File: src/rtl/gbahd_video_pkg.sv
// Shared types and dimensions for the upscaled GBA video path.
package gbahd_video_pkg;

   localparam int unsigned GBA_W = 240;
   localparam int unsigned GBA_H = 160;
   localparam int unsigned CNT_W = 11;

   typedef struct packed {
      logic [7:0] red;
      logic [7:0] green;
      logic [7:0] blue;
   } rgb_t;

   typedef enum logic {
      WAIT_SYNC = 1'b0,
      ACTIVE    = 1'b1
   } grid_state_t;

endpackage

File: src/rtl/scale_phase_cnt.sv
// Window-gated modulo-SCALE phase counter for one axis.
// phase/inWin describe the current position; registers hold the state of the next one.
module scale_phase_cnt #(
   parameter int unsigned SCALE = 6
) (
   input  logic       clk,
   input  logic       rst,
   input  logic       clr,
   input  logic       step,
   input  logic       start,
   input  logic       stop,
   output logic [3:0] phase,
   output logic       inWin
);

   localparam logic [3:0] PH_LAST = 4'(SCALE - 1);

   logic [3:0] ph_q;
   logic [3:0] ph_d;
   logic       win_q;

   // clr means the position restarts at 0, so registered state is stale this cycle
   always_comb begin
      inWin = clr ? 1'b0 : win_q;
      if (start) begin
         inWin = 1'b1;
      end else if (stop) begin
         inWin = 1'b0;
      end
      phase = (inWin && !start && !clr) ? ph_q : 4'd0;
      ph_d  = phase;
      if (step && inWin) begin
         ph_d = (phase == PH_LAST) ? 4'd0 : phase + 4'd1;
      end
   end

   always_ff @(posedge clk) begin
      if (rst) begin
         ph_q  <= 4'd0;
         win_q <= 1'b0;
      end else begin
         ph_q  <= ph_d;
         win_q <= inWin;
      end
   end

endmodule

File: src/rtl/grid_mask_gen.sv
// Tracks upscaled output timing and flags pixels on GBA pixel-grid lines,
// delaying pixel and sync signals by one clock to stay aligned with gridAct.
module grid_mask_gen
   import gbahd_video_pkg::*;
#(
   parameter int unsigned SCALE  = 6,
   parameter int unsigned X_OFF  = 240,
   parameter int unsigned Y_OFF  = 60,
   parameter int unsigned GRID_W = 1,
   parameter bit          VS_POL = 1'b1
) (
   input  logic       clk,
   input  logic       rst,
   input  logic [7:0] pxlInRed,
   input  logic [7:0] pxlInGreen,
   input  logic [7:0] pxlInBlue,
   input  logic       deIn,
   input  logic       hsIn,
   input  logic       vsIn,
   input  logic       gridEnIn,
   output logic [7:0] pxlOutRed,
   output logic [7:0] pxlOutGreen,
   output logic [7:0] pxlOutBlue,
   output logic       deOut,
   output logic       hsOut,
   output logic       vsOut,
   output logic       gridAct
);

   localparam logic [CNT_W-1:0] CNT_MAX = '1;
   localparam logic [CNT_W-1:0] X_END   = CNT_W'(X_OFF + GBA_W * SCALE);
   localparam logic [CNT_W-1:0] Y_END   = CNT_W'(Y_OFF + GBA_H * SCALE);
   localparam logic [3:0]       THR     = 4'(SCALE - GRID_W);

   grid_state_t      state_q, state_d;
   logic [CNT_W-1:0] x_q, y_q, x_cur, y_cur, x_d, y_d;
   logic             vs_prev, grid_en_q;
   logic             fs_c, fall_c, en_c, grid_c;
   logic [3:0]       sub_x, sub_y;
   logic             in_x, in_y;
   rgb_t             pxl_q;

   assign fs_c   = (vsIn == VS_POL) && (vs_prev != VS_POL);
   assign fall_c = deOut && !deIn;

   // Next-state, counter update and grid decision; frame start overrides the stored counts
   always_comb begin
      state_d = state_q;
      x_cur   = (fs_c || fall_c) ? '0 : x_q;
      y_cur   = fs_c ? '0 : y_q;
      x_d     = x_cur;
      y_d     = y_cur;
      if (deIn && x_cur != CNT_MAX) begin
         x_d = x_cur + CNT_W'(1);
      end
      if (fall_c && !fs_c && y_cur != CNT_MAX) begin
         y_d = y_cur + CNT_W'(1);
      end
      en_c   = fs_c ? gridEnIn : grid_en_q;
      grid_c = ((state_q == ACTIVE) || fs_c) && en_c && deIn && in_x && in_y &&
               ((sub_x >= THR) || (sub_y >= THR));
      case (state_q)
         WAIT_SYNC: if (fs_c) state_d = ACTIVE;
         ACTIVE:    state_d = ACTIVE;
         default:   state_d = WAIT_SYNC;
      endcase
   end

   always_ff @(posedge clk) begin
      if (rst) begin
         state_q <= WAIT_SYNC;
      end else begin
         state_q <= state_d;
      end
   end

   always_ff @(posedge clk) begin
      if (rst) begin
         x_q       <= '0;
         y_q       <= '0;
         vs_prev   <= VS_POL;
         grid_en_q <= 1'b0;
         pxl_q     <= '0;
         deOut     <= 1'b0;
         hsOut     <= 1'b0;
         vsOut     <= 1'b0;
         gridAct   <= 1'b0;
      end else begin
         x_q     <= x_d;
         y_q     <= y_d;
         vs_prev <= vsIn;
         if (fs_c) begin
            grid_en_q <= gridEnIn;
         end
         pxl_q   <= {pxlInRed, pxlInGreen, pxlInBlue};
         deOut   <= deIn;
         hsOut   <= hsIn;
         vsOut   <= vsIn;
         gridAct <= grid_c;
      end
   end

   assign pxlOutRed   = pxl_q.red;
   assign pxlOutGreen = pxl_q.green;
   assign pxlOutBlue  = pxl_q.blue;

   scale_phase_cnt #(.SCALE(SCALE)) u_phase_x (
      .clk   (clk),
      .rst   (rst),
      .clr   (fs_c || fall_c),
      .step  (deIn),
      .start (x_cur == CNT_W'(X_OFF)),
      .stop  (x_cur == X_END),
      .phase (sub_x),
      .inWin (in_x)
   );

   scale_phase_cnt #(.SCALE(SCALE)) u_phase_y (
      .clk   (clk),
      .rst   (rst),
      .clr   (fs_c),
      .step  (fall_c && !fs_c),
      .start (y_cur == CNT_W'(Y_OFF)),
      .stop  (y_cur == Y_END),
      .phase (sub_y),
      .inWin (in_y)
   );

endmodule

File: config.mk
export PLATFORM = asap7
export DESIGN_NAME = grid_mask_gen
export DESIGN_NICKNAME = d
export VERILOG_FILES = /design/src/rtl/gbahd_video_pkg.sv /design/src/rtl/scale_phase_cnt.sv /design/src/rtl/grid_mask_gen.sv
export SDC_FILE = /design/constraint.sdc
export NUM_CORES = 1
export LEC_CHECK = 0
export BUFFER_PORTS_ARGS = -buffer_cell BUFx4_ASAP7_75t_R
export CAP_MARGIN = 20
export CELL_PAD_IN_SITES_DETAIL_PLACEMENT = 1
export CELL_PAD_IN_SITES_GLOBAL_PLACEMENT = 1
export CORE_ASPECT_RATIO = 0.9
export CORE_MARGIN = 2
export CORE_UTILIZATION = 30
export CORNER = WC
export DETAILED_ROUTE_END_ITERATION = 6
export PLACE_DENSITY = 0.59
export SLEW_MARGIN = 20
export SYNTH_ARGS = -nofsm -noshare
export SYNTH_HDL_FRONTEND = slang
export SYNTH_HIERARCHICAL = 1
export SYNTH_MINIMUM_KEEP_SIZE = 0
export SYNTH_SLANG_ARGS = --single-unit
File: constraint.sdc
# times in ps, capacitances in fF
create_clock -name clk -period 830 [get_ports clk]
set_clock_uncertainty 20 [all_clocks]
set_input_delay 166 -clock clk [delete_from_list [all_inputs] [get_ports clk]]
set_output_delay 166 -clock clk [all_outputs]
set_load 2 [all_outputs]
==> results.sh <==
export IMPL_dp_cells=466
export IMPL_insertedDiodeCount=0
export IMPL_cts_htree_levels=3
export IMPL_fin_tns_setup_ps=0
export IMPL_pin_count=58
export IMPL_synth_top_area_share_pct=41.6
export IMPL_cp_max_fo=13
export IMPL_cap_viol_max_count=0
export IMPL_hold_viol=0
export IMPL_wl_um=889
export IMPL_clk_pin_slew_worst_paths_ps=32
export IMPL_grt_pass1_wl_mm=1.47
export IMPL_drtPass1Iterations=4
export IMPL_wl_per_cell_um=1.85
export IMPL_vias_per_cell=6.13
export IMPL_crit_chain="NAND2x2, INVx4, NOR2x1, INVx2, NOR2x1, AND4x1, OR4x1, NOR2x1, OA21x2, OR4x1, AND3x1"
export IMPL_final_core_util_pct=36.7
export IMPL_final_antenna_net_count=0
export IMPL_dieArea_um2=261
export IMPL_final_area_um2=52.8
export IMPL_critPathRequiredTime_ps=898
export IMPL_grtUsageTotal_pct=4.43
export IMPL_fin_ws_ps=180
export IMPL_synth_area_um2=44.2
export IMPL_synthAdderAreaFrac_pct=0
export IMPL_tightest_slew_ps=199
export IMPL_path_common_cell="NOR2x1"
export IMPL_synth_seq_cells=63
export IMPL_overflow=0
export IMPL_finalNonFillerCells=481
export IMPL_final_setup_viol_count=0
export IMPL_grt_pass1_vias=3018
export IMPL_power_leakage_nw=704
export IMPL_endpoint_kind="flop"
export IMPL_coreArea_um2=144
export IMPL_cpPeakStageDelay_ps=111
export IMPL_synth_comb_area_leader="simple AND/OR/NAND/NOR gates"
export IMPL_ctsResizeCount=0
export IMPL_power_density_nw_per_um2=2880
export IMPL_area_growth_synth_to_final_pct=19.4
export IMPL_start_util_pct=30.7
export IMPL_ys_warn_count=34
export IMPL_clock_path_buffers=2
export IMPL_synth_area_leader_cell="DFFHQNx1"
export IMPL_drive_gt1_share_pct=40.8
export IMPL_die_x_um=16.8
export IMPL_rsz0062_at_grt="false"
export IMPL_num_fill_cells=847
export IMPL_cts_hold_buf=0
export IMPL_ys_types=39
export IMPL_gp_congestion=0.523
export IMPL_placementRows=42
export IMPL_finalCriticalPeriod_ps=650
export IMPL_synth_xor_area_share_pct=2.97
export IMPL_synth_seq_area_share_pct=41.6
export IMPL_slew_headroom_pct=37.7
export IMPL_numCtsBuffers=9
export IMPL_io_buffer_count=57
export IMPL_cts_root_buf="BUFx4"
export IMPL_ir_drop_uv=859
export IMPL_final_max_slew_viol_count=0
export IMPL_postCtsSetupBuffers=0
export IMPL_yosys_area_share_simple_pct=31.0
export IMPL_final_net_count=423
export IMPL_cts_tree="built"
export IMPL_status="finished, final reports clean"
export IMPL_cp_buffers_inverters=2
export IMPL_vias=2948
export IMPL_fin_crit_sh_pct=78.4
export IMPL_synth_area_leaders="DFFHQNx1, AND2x2, INVx1"
export IMPL_avgSynthCellArea_um2=0.129
export IMPL_cp_top_family="simple AND/OR/NAND/NOR gates"
export IMPL_start_kind="flop"
export IMPL_clock_latency_ps=92
export IMPL_postPlaceCellArea_um2=50.6
export IMPL_place_ws_ps=91.8
export IMPL_worst_setup_path_type="reg -> reg"
export IMPL_drt_iter0_markers=71
export IMPL_m2_length_um=344
export IMPL_cp_arrival_ps=718
export IMPL_synth_compound_area_share_pct=14.0
export IMPL_die_h_um=15.5
export IMPL_drc_errors=0
export IMPL_worst_path_max_delay_cell="DFFHQNx1"
export IMPL_grt_max_degree=42
export IMPL_cts_sinks=63
export IMPL_hold_class="reg -> reg"
export IMPL_route_m4_wl_um=95
export IMPL_wl_m3_um=403
export IMPL_dp_hpwl_um=679
export IMPL_syn_num_nets=373
export IMPL_synth_cells=343
export IMPL_fmax_mhz=1540
-- layout make-up --
type | instances | area (µm²) | share of cell area (%)
Multi-Input combinational cell | 201 | 21.2 | 40.2
Clock buffer | 15 | 2.16 | 4.09
Timing Repair Buffer | 59 | 5.96 | 11.3
Tap cell | 84 | 2.45 | 4.64
Inverter | 59 | 2.65 | 5.03
Sequential cell | 63 | 18.4 | 34.8
-- per-layer routing --
metal	up-vias	GRT usage (%)	share of wire, %
M7	-	0	0
M6	0	0	0
M5	0	1.97	5.2
M4	52	3.29	11
M3	130	7.99	45
M2	1533	8.63	39
M1	1233	-	-
-- sequential cells by signal, indices dropped and copies added (netlist names), 4 cells and up --
name            count
pxlOutBlue          8
pxlOutGreen         8
pxlOutRed           8
u_phase_x/ph_q      4
u_phase_y/ph_q      4
x_q                11
y_q                11
-- tightest hold or removal path: cells and delay by family (launching register included) --
kind	cells	cell delay, ps
flops	1	77
simple gates	2	47
-- synthesized netlist by cell type --
cell	number
AND5x1	2
XNOR2x2	6
AO32x1	1
AOI211x1	4
AND2x4	2
AOI22x1	1
OA211x2	15
INVx2	1
OR3x1	19
OA21x2	10
INVx1	57
AO21x1	8
AND3x2	1
BUFx12f	1
NAND2x2	1
DFFHQNx1	63
AND3x1	12
OAI22x1	1
AO31x2	1
OR5x1	7
AND4x1	9
AOI21x1	5
OAI21x1	5
OR2x2	5
BUFx6f	4
NOR3x1	5
OR4x2	1
AND5x2	1
OR4x1	8
AND4x2	2
BUFx3	1
BUFx4f	1
INVx4	1
BUFx2	13
NOR2x1	22
XNOR2x1	2
AND2x2	39
OA31x2	1
NAND2x1	5
-- cell families (layout without fill, tap and decap cells) --
logic type             count (synthesis)  in the layout
AND/OR/NAND/NOR                      141            141
buffers and inverters                 79            133
flip-flops                            63             63
AO/OA/AOI/OAI                         52             52
XOR/XNOR                               8              8
-- power breakdown --
part / leakage [nW] / internal, mW / switching (mW)
clock: 40.3 / 0.0390 / 0.0249
combinational: 494 / 0.00789 / 0.00648
sequential: 170 / 0.0721 / 0.000982
-- worst paths after layout --
check	cells past startpoint	slack, ps	to	from
max	11	180	gridAct	vs_prev
min	2	80	state_q	state_q
max reg2reg	11	180	gridAct	vs_prev
min reg2reg	2	80	state_q	state_q
-- metrics by stage --
stage / hold slack, ps / power (mW)
after floorplan: 76.4 / 0.0846
after global placement: 83.8 / 0.0909
after detailed placement: 80.0 / 0.0909
after CTS: 80.4 / 0.154
after global routing: 81.3 / 0.157
final: 80.1 / 0.152
-- cell usage in the layout, fill, tap and decap left out, types with 3 or more instances in the layout --
master     n
AND2x2    39
AND3x1    12
AND4x1     9
AO21x1     8
AOI211x1   4
AOI21x1    5
BUFx10     3
BUFx2      3
BUFx4     66
DFFHQNx1  63
INVx1     56
NAND2x1    5
NOR2x1    22
NOR3x1     5
OA211x2   15
OA21x2    10
OAI21x1    5
OR2x2      5
OR3x1     19
OR4x1      8
OR5x1      7
XNOR2x2    6
Note: power is estimated with default switching activity, not from simulation.
